==> src/rtl/rb_arbiter.sv <==
// -----------------------------------------------------------------------------
// rb_arbiter -- irrigation tank/zone controller with round-robin zone grant.
//
// A single Moore FSM serves two watering zones (sprinkler, drip) from a tank
// that is refilled through an inlet valve. A grant is held for at most MAX_RUN
// cycles and is always followed by COOLDOWN idle cycles. Implausible level
// sensor codes force an error state that is left only after ERR_HOLD
// consecutive plausible samples.
//
// Ports
//   clock              sole clock, rising edge
//   reset_n            asynchronous active-low reset
//   H, M, L            tank level sensors (1 = water at or above that level)
//   req_spr, req_drip  zone watering requests (level signals)
//   gnt_spr, gnt_drip  grant to the zone being served
//   pump               pump enable, high exactly while a zone is granted
//   valve_spr          sprinkler valve
//   valve_in           tank inlet valve
//   err                level sensor fault indication
//   busy               high whenever the FSM is not IDLE
//   state              current state encoding (debug/display)
// -----------------------------------------------------------------------------
module rb_arbiter #(
  parameter int unsigned MAX_RUN  = 16,
  parameter int unsigned COOLDOWN = 4,
  parameter int unsigned ERR_HOLD = 3
) (
  input  logic       clock,
  input  logic       reset_n,
  input  logic       H,
  input  logic       M,
  input  logic       L,
  input  logic       req_spr,
  input  logic       req_drip,
  output logic       gnt_spr,
  output logic       gnt_drip,
  output logic       pump,
  output logic       valve_spr,
  output logic       valve_in,
  output logic       err,
  output logic       busy,
  output logic [2:0] state
);

  localparam int unsigned RUN_W  = $clog2(MAX_RUN + 1);
  localparam int unsigned COOL_W = $clog2(COOLDOWN + 1);
  localparam int unsigned HOLD_W = $clog2(ERR_HOLD + 1);

  localparam logic [RUN_W-1:0]  RUN_MAX   = RUN_W'(MAX_RUN);
  localparam logic [COOL_W-1:0] COOL_MAX  = COOL_W'(COOLDOWN);
  localparam logic [HOLD_W-1:0] HOLD_LAST = HOLD_W'(ERR_HOLD - 1);

  typedef enum logic [2:0] {
    S_IDLE = 3'd0,
    S_FILL = 3'd1,
    S_SPR  = 3'd2,
    S_DRIP = 3'd3,
    S_COOL = 3'd4,
    S_ERR  = 3'd5
  } state_e;

  state_e              state_q, state_d;
  logic [RUN_W-1:0]    run_q, run_d;     // cycles spent in the current grant
  logic [COOL_W-1:0]   cool_q, cool_d;   // cycles spent in COOL
  logic [HOLD_W-1:0]   ok_q, ok_d;       // consecutive plausible codes in ERR
  logic                last_spr_q, last_spr_d;  // 1: sprinkler served last

  logic level_ok;
  logic spr_elig;
  logic drip_elig;
  logic grant_req;

  // The tank fills bottom-up, so only "thermometer" codes are physically valid.
  assign level_ok  = ({H, M, L} == 3'b000) || ({H, M, L} == 3'b001) ||
                     ({H, M, L} == 3'b011) || ({H, M, L} == 3'b111);
  assign spr_elig  = req_spr & M;
  assign drip_elig = req_drip & L;
  assign grant_req = (state_q == S_SPR) ? req_spr : req_drip;

  // ---------------------------------------------------------------------------
  // Next-state logic
  // ---------------------------------------------------------------------------
  always_comb begin
    // NOTE: every signal written here gets a default first, so no path through
    // the case can leave it unassigned and infer a latch.
    state_d    = state_q;
    run_d      = run_q;
    cool_d     = cool_q;
    ok_d       = ok_q;
    last_spr_d = last_spr_q;

    case (state_q)
      S_IDLE: begin
        if (!L) begin
          state_d = S_FILL;
        end else if (spr_elig && drip_elig) begin
          state_d = last_spr_q ? S_DRIP : S_SPR;
        end else if (spr_elig) begin
          state_d = S_SPR;
        end else if (drip_elig) begin
          state_d = S_DRIP;
        end else if (req_spr || !H) begin
          // Sprinkler wants water but the tank is below M, or tank not full.
          state_d = S_FILL;
        end
        // The first granted cycle already counts as cycle 1.
        if (state_d == S_SPR || state_d == S_DRIP) begin
          run_d = RUN_W'(1);
        end
      end

      S_FILL: begin
        if (H) begin
          state_d = S_IDLE;
        end
      end

      S_SPR, S_DRIP: begin
        if (!grant_req || !L || run_q == RUN_MAX) begin
          state_d    = S_COOL;
          cool_d     = COOL_W'(1);
          last_spr_d = (state_q == S_SPR);
        end else begin
          run_d = run_q + RUN_W'(1);
        end
      end

      S_COOL: begin
        if (cool_q == COOL_MAX) begin
          state_d = S_IDLE;
        end else begin
          cool_d = cool_q + COOL_W'(1);
        end
      end

      S_ERR: begin
        if (!level_ok) begin
          ok_d = '0;
        end else if (ok_q == HOLD_LAST) begin
          state_d = S_FILL;
          ok_d    = '0;
        end else begin
          ok_d = ok_q + HOLD_W'(1);
        end
      end

      default: state_d = S_IDLE;  // unused encodings 6-7
    endcase

    // A sensor fault outranks every other transition.
    if (state_q != S_ERR && !level_ok) begin
      state_d = S_ERR;
      ok_d    = '0;
      if (state_q == S_SPR || state_q == S_DRIP) begin
        last_spr_d = (state_q == S_SPR);
      end
    end
  end

  // ---------------------------------------------------------------------------
  // State registers
  // ---------------------------------------------------------------------------
  always_ff @(posedge clock or negedge reset_n) begin
    if (!reset_n) begin
      state_q    <= S_IDLE;
      run_q      <= '0;
      cool_q     <= '0;
      ok_q       <= '0;
      last_spr_q <= 1'b0;
    end else begin
      // NOTE: non-blocking assignments so every register samples the values
      // from before this edge, independent of statement order.
      state_q    <= state_d;
      run_q      <= run_d;
      cool_q     <= cool_d;
      ok_q       <= ok_d;
      last_spr_q <= last_spr_d;
    end
  end

  // ---------------------------------------------------------------------------
  // Moore output decode (registered state only)
  // ---------------------------------------------------------------------------
  always_comb begin
    gnt_spr   = 1'b0;
    gnt_drip  = 1'b0;
    pump      = 1'b0;
    valve_spr = 1'b0;
    valve_in  = 1'b0;
    err       = 1'b0;
    case (state_q)
      S_FILL: valve_in = 1'b1;
      S_SPR: begin
        gnt_spr   = 1'b1;
        pump      = 1'b1;
        valve_spr = 1'b1;
      end
      S_DRIP: begin
        gnt_drip = 1'b1;
        pump     = 1'b1;
      end
      S_ERR:   err = 1'b1;
      default: ;
    endcase
  end

  assign busy  = (state_q != S_IDLE);
  assign state = state_q;

endmodule

==> config.mk <==
export PLATFORM = asap7
export DESIGN_NAME = rb_arbiter
export DESIGN_NICKNAME = d
export VERILOG_FILES = /design/src/rtl/rb_arbiter.sv
export SDC_FILE = /design/constraint.sdc
export NUM_CORES = 1
export LEC_CHECK = 0
export BUFFER_PORTS_ARGS = -buffer_cell BUFx4_ASAP7_75t_R
export CORE_ASPECT_RATIO = 0.75
export CORE_UTILIZATION = 55
export CORNER = WC
export CTS_BUF_LIST = BUFx8_ASAP7_75t_R
export CTS_CLUSTER_DIAMETER = 8
export DETAILED_ROUTE_END_ITERATION = 16
export PLACE_DENSITY = 0.79
export SYNTH_ARGS = -nofsm -noshare
export SYNTH_HDL_FRONTEND = slang
export SYNTH_SLANG_ARGS = --single-unit
==> constraint.sdc <==
# times in ps, capacitances in fF
create_clock -name clock -period 890 [get_ports clock]
set_input_delay 89 -clock clock [delete_from_list [all_inputs] [get_ports clock]]
set_output_delay 89 -clock clock [all_outputs]
set_load 1 [all_outputs]
==> results.yml, run 1 <==
synth:
  synth_seq_cells: 14
  yosys_warnings: 1
  yosysMostFrequentCell: "DFFASRHQNx1"
  synth_common_cells: "DFFASRHQNx1, INVx1, AND3x1, NOR2x1"
  yosysTopAreaCell: "DFFASRHQNx1"
  synth_top_cell_area_share_pct: 34.1
  synth_ff_type: "DFFASRHQNx1"
  synth_cell_types: 34
  synth_area_um2: 15.5
  syn_avg_cell_area_um2: 0.132
  async_flop_share_pct: 100
  synth.area.top_cells: "DFFASRHQNx1, AND3x1, NOR2x1"
  ys_seq_area_share_pct: 34.1
  synth_cells: 118
placement:
  hpwl_um: 218
  gp_routability_congestion: 0.495
  port_buffers: 16
  placed_cell_area_um2: 17.7
flow_run:
  maxCapViolCount: 0
detailed_routing:
  routed_wl_um: 280
  dr.pass1.iters: 2
  vias_per_cell: 6.65
  wl_m2_um: 111
  drc: 0
  detail-route-antenna-nets: 0
  dr_wl_m3_um: 132
  drt_iter0_markers: 53
  vias: 1163
  m4_length_um: 28
  wl_per_cell_um: 1.60
floorplan:
  rows: 16
  dieWidth_um: 8.14
  die_y_um: 6.60
  die_area_um2: 53.7
  core_um2: 26.4
  start_util_pct: 59.0
  io_pins: 17
clock_tree:
  htree_levels: 1
  clockRootBuffer: "BUFx8"
  cts_buffers: 3
  path_clk_slew_ps: 19
  clockBufferDepth: 2
  cts_setup_buffers: 0
  clock_latency_ps: 61
  hold_buffers: 0
  cts_resized: 0
  tritoncts: "built"
  cts_num_sinks: 14
grt:
  grt_max_degree: 15
  grt_pass1_vias: 1061
  gr-total-overflow: 0
  grt_pass1_wl_um: 468
  grtUsageTotal_pct: 6.88
layout:
  n_antenna_cell: 0
  nNetsFinal: 151
  final_cell_area_um2: 18.4
  fill_cells: 143
  areaGrowthSynthToFinish_pct: 18.4
  drive_gt1_share_pct: 32.9
  fin_util_pct: 69.8
timing:
  skew_ps: 1.85
  post-route-period-util_pct: 51.3
  setup_viol: 0
  tightest_slew_ps: 158
  finalMaxSlewViolations: 0
  fmax_mhz: 2190
  period_minus_slack_ps: 457
  hold_viol_final: 0
  totalNegativeSetupSlack_ps: 0
  rsz0062_at_grt: "false"
  maxSlewHeadroom_pct: 50.6
  whs_ps: 33.6
power_and_ir_drop:
  p_sw_share_pct: 35.5
  combPwrFrac_pct: 40.4
  vdd_drop_max_uv: 1130
  switching_power_w: 0.0000259
  p_clk_share_pct: 23.2
  p_leak_nw: 208
  p_int_w: 0.0000469
  p_per_area_nw_per_um2: 3970
  p_seq_share_pct: 36.5
setup_path:
  cpPeakStageDelay_ps: 149
  path_cells: "INVx4 > AND3x1 > BUFx4"
  worstPathArrival_ps: 368
  cp.required_ps: 801
  worst-setup-path-type: "reg2out"
  cp-end-kind: "output port"
  worstSetupStartpointType: "flop"
  worstPathMaxFanout: 9
  cp_slowest_cell: "DFFASRHQNx1"
worst_hold_path:
  worst_hold_path_type: "in2async"
status:
  status: "complete, no violations"
==> layout by cell type, fill, tap and decap left out, drive strengths merged, types with 3 or more instances in the layout <==
| cell | count |
|---|---|
| AND2 | 4 |
| AND3 | 11 |
| AO21 | 9 |
| AOI211 | 3 |
| BUF | 20 |
| DFFASRHQN | 14 |
| INV | 16 |
| NAND2 | 8 |
| NOR2 | 10 |
| OA21 | 7 |
| OA211 | 5 |
| OAI21 | 3 |
| OR3 | 4 |
| TIEHI | 14 |
==> registers in the layout (all words and copies together), names as in the netlist <==
register    count
cool_q          3
last_spr_q      1
ok_q            2
run_q           5
state           3
==> path summary, 6_finish.rpt <==
check | endpoint | cells past startpoint | startpoint | slack, ps
worst min register to register | last_spr_q | 1 | last_spr_q | 91
worst max register to register | run_q[0] | 5 | state[0] | 450
worst max-delay path | err | 3 | state[2] | 433
max in group asynchronous | cool_q[1] | 1 | reset_n | 839
min in group clock | ok_q[0] | 3 | H | 87
worst min-delay path | run_q[4] | 1 | reset_n | 34
==> critical path, delay by kind of cell (launching register included) <==
family	cells	cell delay [ps]
simple gates	1	69
flops	1	149
buf+inv	2	87
==> through the flow <==
stage	setup slack (ps)	power, W	instances
global placement	465	0.0000556	171
detailed placement	457	0.0000561	171
global route	420	0.0000757	175
floorplan	497	0.0000527	131
CTS	435	0.0000732	175
finish	433	0.0000730	175
==> power by group through the flow <==
| stage | clock network, W | logic, W | registers [W] |
|---|---|---|---|
| after floorplan | 0 | 0.0000286 | 0.0000241 |
| after global placement | 0 | 0.0000290 | 0.0000266 |
| after detailed placement | 0 | 0.0000293 | 0.0000268 |
| after CTS | 0.0000171 | 0.0000295 | 0.0000266 |
| after global routing | 0.0000176 | 0.0000310 | 0.0000271 |
| final | 0.0000169 | 0.0000294 | 0.0000266 |
==> cell type report <==
class | count | area [um^2] | area share, %
clock buffer | 4 | 0.700 | 3.80
inverter | 16 | 0.889 | 4.83
multi-input combinational | 79 | 8.33 | 45.2
sequential | 14 | 5.31 | 28.8
tap | 32 | 0.933 | 5.07
tie | 14 | 0.612 | 3.33
timing repair buffer | 16 | 1.63 | 8.87
==> layer usage <==
metal | vias up | share of wire (%) | track usage [%]
M1 | 442 | - | -
M2 | 643 | 40 | 15.8
M3 | 66 | 47 | 13.4
M4 | 12 | 10 | 2.82
M5 | 0 | 2.5 | 1.60
M6 | 0 | 0 | 0
M7 | - | 0 | 0
==> logic make-up after synthesis <==
logic type / after synthesis / synth area share (%)
buf+inv: 24 / 12.0
flops: 14 / 34.1
compound gates: 34 / 26.7
simple gates: 45 / 26.8
other cells: 1 / 0.281
Note: power is estimated with default switching activity, not from simulation.
==> run 2: changes to the inputs <==
Settings changed: ABC_AREA from default to 1.
Clock period 890 ps to 480 ps, I/O delays scaled along.
==> run 2 against run 1 <==
Compared with the run above: first-iteration DRC count shrank 72%; global-route usage grew 0.18 points; hold slack lost 17 ps; sequential cell count is the same; sequential power grew 26%; power grew 48%; synthesized cell count grew 19%; sequential share of layout area shrank 3.2 points; core utilization grew 0.39 points; largest power group unchanged; largest cell class unchanged; die area grew 8.4%.
==> results.yml, run 2 <==
synth:
  yosysTopAreaCell: "DFFASRHQNx1"
  ys_seq_area_share_pct: 30.6
  synth_common_cells: "NAND2x1, INVx1, NOR2x1, OAI21x1, DFFASRHQNx1"
  synth_seq_cells: 14
  syn_avg_cell_area_um2: 0.123
  synth_area_um2: 17.4
  synth_top_cell_area_share_pct: 30.6
  yosysMostFrequentCell: "NAND2x1"
  synth.area.top_cells: "DFFASRHQNx1, OAI21x1, NAND2x1"
  async_flop_share_pct: 100
  yosys_warnings: 1
  synth_cells: 141
  synth_cell_types: 26
  synth_ff_type: "DFFASRHQNx1"
clock_tree:
  path_clk_slew_ps: 20
  clock_latency_ps: 62
  cts_buffers: 3
  tritoncts: "built"
  cts_setup_buffers: 0
  cts_resized: 0
  clockBufferDepth: 2
  htree_levels: 1
  cts_num_sinks: 14
  clockRootBuffer: "BUFx8"
detailed_routing:
  vias_per_cell: 6.20
  dr.pass1.iters: 2
  wl_per_cell_um: 1.56
  drt_iter0_markers: 15
  drc: 0
  vias: 1277
  detail-route-antenna-nets: 0
  routed_wl_um: 321
setup_path:
  cp-end-kind: "flop"
  worst-setup-path-type: "reg2reg"
  worstPathMaxFanout: 8
  worstSetupStartpointType: "flop"
  cp.required_ps: 509
  worstPathArrival_ps: 462
layout:
  final_common_cell: "NAND2x1"
  regMostFlops: "run_q"
  fill_cells: 166
  final_cell_area_um2: 20.7
  n_antenna_cell: 0
  nNetsFinal: 180
  multi_input_area_um2: 9.90
  drive_gt1_share_pct: 22.1
  regArea_um2: 5.31
  largest_reg_flops: 5
  areaGrowthSynthToFinish_pct: 19.3
  final_cell_mix: "NAND2x1, INVx1, NOR2x1, OAI21x1, BUFx4"
grt:
  grtUsageTotal_pct: 7.05
  grt_pass1_wl_um: 519
  grt_pass1_vias: 1189
  gr-total-overflow: 0
  grt_max_degree: 15
placement:
  gp_routability_congestion: 0.508
  hpwl_um: 262
  placed_cell_area_um2: 19.9
  port_buffers: 16
floorplan:
  start_util_pct: 58.8
  die_y_um: 6.86
  dieWidth_um: 8.49
  die_area_um2: 58.2
  core_um2: 29.5
  rows: 17
  io_pins: 17
timing:
  post-route-period-util_pct: 90.1
  fmax_mhz: 2310
  rsz0062_at_grt: "false"
  hold_viol_final: 0
  period_minus_slack_ps: 432
  finalMaxSlewViolations: 0
  totalNegativeSetupSlack_ps: 0
  maxSlewHeadroom_pct: 58.0
  tightest_slew_ps: 134
  skew_ps: 2.33
  setup_viol: 0
status:
  status: "complete, no violations"
power_and_ir_drop:
  vdd_drop_max_uv: 1880
  p_leak_nw: 232
  p_per_area_nw_per_um2: 5230
worst_hold_path:
  worst_hold_path_type: "in2async"
flow_run:
  maxCapViolCount: 0
[run 2: cell types whose count changed after synthesis, sizes merged, moves of 3 or more]
cell    before  now
NAND2        8   22
OAI21        3   16
AOI21        1   11
NOR2        10   18
INV         16   23
OA211        5    0
AO21         9    5
AOI211       3    0
NAND3        0    3
OA21         7    4
OR3          4    1
[run 2: power breakdown]
group	total [W]	internal [W]	switching, W
sequential	0.0000336	0.0000275	0.00000604
combinational	0.0000432	0.0000184	0.0000246
clock	0.0000315	0.0000220	0.00000943
[run 2: layer usage]
layer	GRT usage, %	vias to the layer above	routed length (um)	part of all wire [%]
M5	1.39	0	5	1.6
M6	0	0	0	0
M3	14.0	96	160	50
M4	2.93	10	40	12
M1	-	495	-	-
M2	16.2	676	114	36
M7	0	-	0	0
[run 2: cell type report]
type / count / share of cell area (%)
Timing Repair Buffer: 21 / 9.65
Sequential cell: 14 / 25.6
Inverter: 23 / 5.77
Multi-Input combinational cell: 96 / 47.8
Tap cell: 34 / 4.79
Tie cell: 14 / 2.96
Clock buffer: 4 / 3.38
[run 2: cell families after synthesis]
logic type / synth area share [%]
flip-flops: 30.6
XOR/XNOR: 0.924
other: 0.252
AO/OA/AOI/OAI: 24.6
AND/OR/NAND/NOR: 31.5
buffers and inverters: 12.1
[run 2: path summary, 6_finish.rpt]
path	endpoint	depth (start not counted)	slack, ps	startpoint
min in group clock	state[0]	6	79	L
worst min-delay path	run_q[1]	2	17	reset_n
max in group asynchronous	cool_q[0]	2	446	reset_n
worst max-delay path	run_q[2]	7	48	state[0]
worst min register to register	last_spr_q	2	109	last_spr_q
worst max register to register	run_q[2]	7	48	state[0]
[run 2: critical path, cell delays in order, from the launching register on]
cell	delay (ps)
DFFASRHQNx1	142
INVx2	54
NOR2x2	37
NAND2x1	26
AOI21x1	29
AOI21x1	55
NAND2x1	27
NAND2x1	27
[run 2: repair_timing]
action | 4_1_cts | 5_1_grt
endpoints found under the hold margin | 14 | 0
endpoints found under the setup margin | 0 | 0
hold buffers | 1 | 0
[run 2: metrics by stage]
step | utilization [%] | worst slack, ps | cells | hold slack, ps | total power [W]
after CTS | 70.2 | 50.3 | 206 | 15.7 | 0.000109
after detailed placement | 67.6 | 52.4 | 201 | 60.0 | 0.0000772
final | 70.2 | 47.6 | 206 | 16.6 | 0.000108
after global placement | 67.6 | 65.4 | 201 | 60.2 | 0.0000763
after floorplan | - | 95.5 | 154 | 19.8 | 0.0000704
after global routing | 70.2 | 33.8 | 206 | 16.8 | 0.000112
==> run 3: changes to the inputs <==
Settings changed: GPL_TIMING_DRIVEN from default to 0.
==> run 3 against run 2 <==
Compared with the run above: combinational power is 19% higher; clock skew is 0.14 ps higher; final area is 2.1% higher; global-route usage hardly changed.
==> results.yml, run 3 (synthesis results as in run 2) <==
grt:
  grt_max_degree: 15
  grt_pass1_wl_um: 524
  grt_pass1_vias: 1158
  gr-total-overflow: 0
  grtUsageTotal_pct: 7.10
power_and_ir_drop:
  switching_power_w: 0.0000411
  p_int_w: 0.0000667
  p_leak_nw: 249
  p_clk_share_pct: 23.5
  p_seq_share_pct: 28.9
  p_per_area_nw_per_um2: 5110
  vdd_drop_max_uv: 2090
  combPwrFrac_pct: 47.7
  p_sw_share_pct: 38.0
placement:
  dp.cells: 204
  hpwl_um: 250
  port_buffers: 16
  gp_routability_congestion: 0.489
worst_hold_path:
  worst_hold_path_type: "in2async"
detailed_routing:
  wl_per_cell_um: 1.51
  detail-route-antenna-nets: 0
  dr.pass1.iters: 2
  vias: 1289
  vias_per_cell: 6.20
  routed_wl_um: 315
  drt_iter0_markers: 25
  drc: 0
layout:
  stdcell_count: 208
  final_cell_mix: "NAND2x1, INVx1, NOR2x1, OAI21x1, BUFx4"
  largest_reg_flops: 5
  nNetsFinal: 183
  final_common_cell: "NAND2x1"
  drive_gt1_share_pct: 23.0
  n_antenna_cell: 0
  areaGrowthSynthToFinish_pct: 21.9
  fill_cells: 157
  regMostFlops: "run_q"
setup_path:
  cp.required_ps: 509
  worstPathArrival_ps: 449
  cp-end-kind: "flop"
  worstSetupStartpointType: "flop"
  worst-setup-path-type: "reg2reg"
  path_common_cell: "NAND2x1"
  cpPeakStageDelay_ps: 97
  cp_slowest_cell: "DFFASRHQNx1"
  path_cells: "BUFx12f > INVx8 > NAND2x2 > NOR2x2 > NAND2x1 > AOI21x1 > AOI21x1 > NAND2x1 > NAND2x1"
  worstPathMaxFanout: 7
clock_tree:
  cts_num_sinks: 14
  htree_levels: 1
  clockBufferDepth: 2
  clock_latency_ps: 61
  path_clk_slew_ps: 19
  cts_setup_buffers: 0
  cts_buffers: 3
  clockRootBuffer: "BUFx8"
  tritoncts: "built"
timing:
  finalMaxSlewViolations: 0
  period_minus_slack_ps: 420
  maxSlewHeadroom_pct: 70.2
  totalNegativeSetupSlack_ps: 0
  skew_ps: 2.47
  tightest_slew_ps: 95.3
  rsz0062_at_grt: "false"
  setup_viol: 0
  fmax_mhz: 2380
  hold_viol_final: 0
  post-route-period-util_pct: 87.5
floorplan:
  die_area_um2: 58.2
  rows: 17
  dieWidth_um: 8.49
  core_um2: 29.5
  start_util_pct: 58.8
  io_pins: 17
  die_y_um: 6.86
flow_run:
  maxCapViolCount: 0
status:
  status: "complete, no violations"
run 3: cell types whose count changed in the layout (fill, tap and decap cells not counted), sizes merged:
cell  delta
BUF      +2
run 3: critical path: cells and delay by family, from the launching register on:
kind / cells / cell delay [ps]
compound gates: 2 / 82
buf+inv: 2 / 52
flops: 1 / 97
simple gates: 5 / 152
run 3: final timing paths:
kind                              end  slack, ps  cells past startpoint  startpoint
max in group asynchronous   cool_q[0]        446                      2     reset_n
min reg2reg                last_spr_q        102                      2  last_spr_q
max reg2reg                  run_q[2]         60                      9    state[1]
max                          run_q[2]         60                      9    state[1]
min                          state[0]         16                      2     reset_n
min in group clock         last_spr_q         78                      5           L
run 3: power by group through the flow:
stage	Combinational [W]	Sequential [W]	Clock, W
global route	0.0000537	0.0000313	0.0000266
detailed placement	0.0000512	0.0000315	0
CTS	0.0000514	0.0000311	0.0000255
global placement	0.0000500	0.0000313	0
finish	0.0000515	0.0000312	0.0000254
floorplan	0.0000393	0.0000311	0
run 3: metal layers:
metal	wire length (um)	share of wire, %	vias up	GRT usage [%]
M6	0	0	0	0
M2	134	43	715	18.5
M7	0	0	-	0
M4	27	8.6	10	2.86
M3	147	47	64	12.4
M5	5	1.6	0	1.39
M1	-	-	500	-
run 3: final cells by class:
| type | count | area, um^2 | area share [%] |
|---|---|---|---|
| Buffer | 7 | 0.904 | 4.28 |
| Clock buffer | 3 | 0.525 | 2.48 |
| Inverter | 23 | 1.20 | 5.66 |
| Multi-Input combinational cell | 96 | 9.90 | 46.8 |
| Sequential cell | 14 | 5.31 | 25.1 |
| Tap cell | 34 | 0.991 | 4.69 |
| Tie cell | 14 | 0.612 | 2.90 |
| Timing Repair Buffer | 17 | 1.71 | 8.07 |
run 3: timing repair:
action | 4_1_cts | 5_1_grt
gates resized for setup | 0 | 0
setup endpoints to repair | 0 | 0
hold buffers | 1 | 0
hold endpoints to repair | 14 | 0
run 3: metrics by stage:
step	worst slack, ps	total power (W)	utilization (%)	hold slack, ps	instance area [um^2]
finish	60.0	0.000108	71.7	16.2	21.1
global route	45.5	0.000112	71.7	17.0	21.1
CTS	65.8	0.000108	71.7	17.3	21.1
detailed placement	68.1	0.0000827	69.6	60.9	20.5
global placement	69.2	0.0000813	69.6	59.8	20.5
floorplan	95.5	0.0000704	-	19.8	17.9
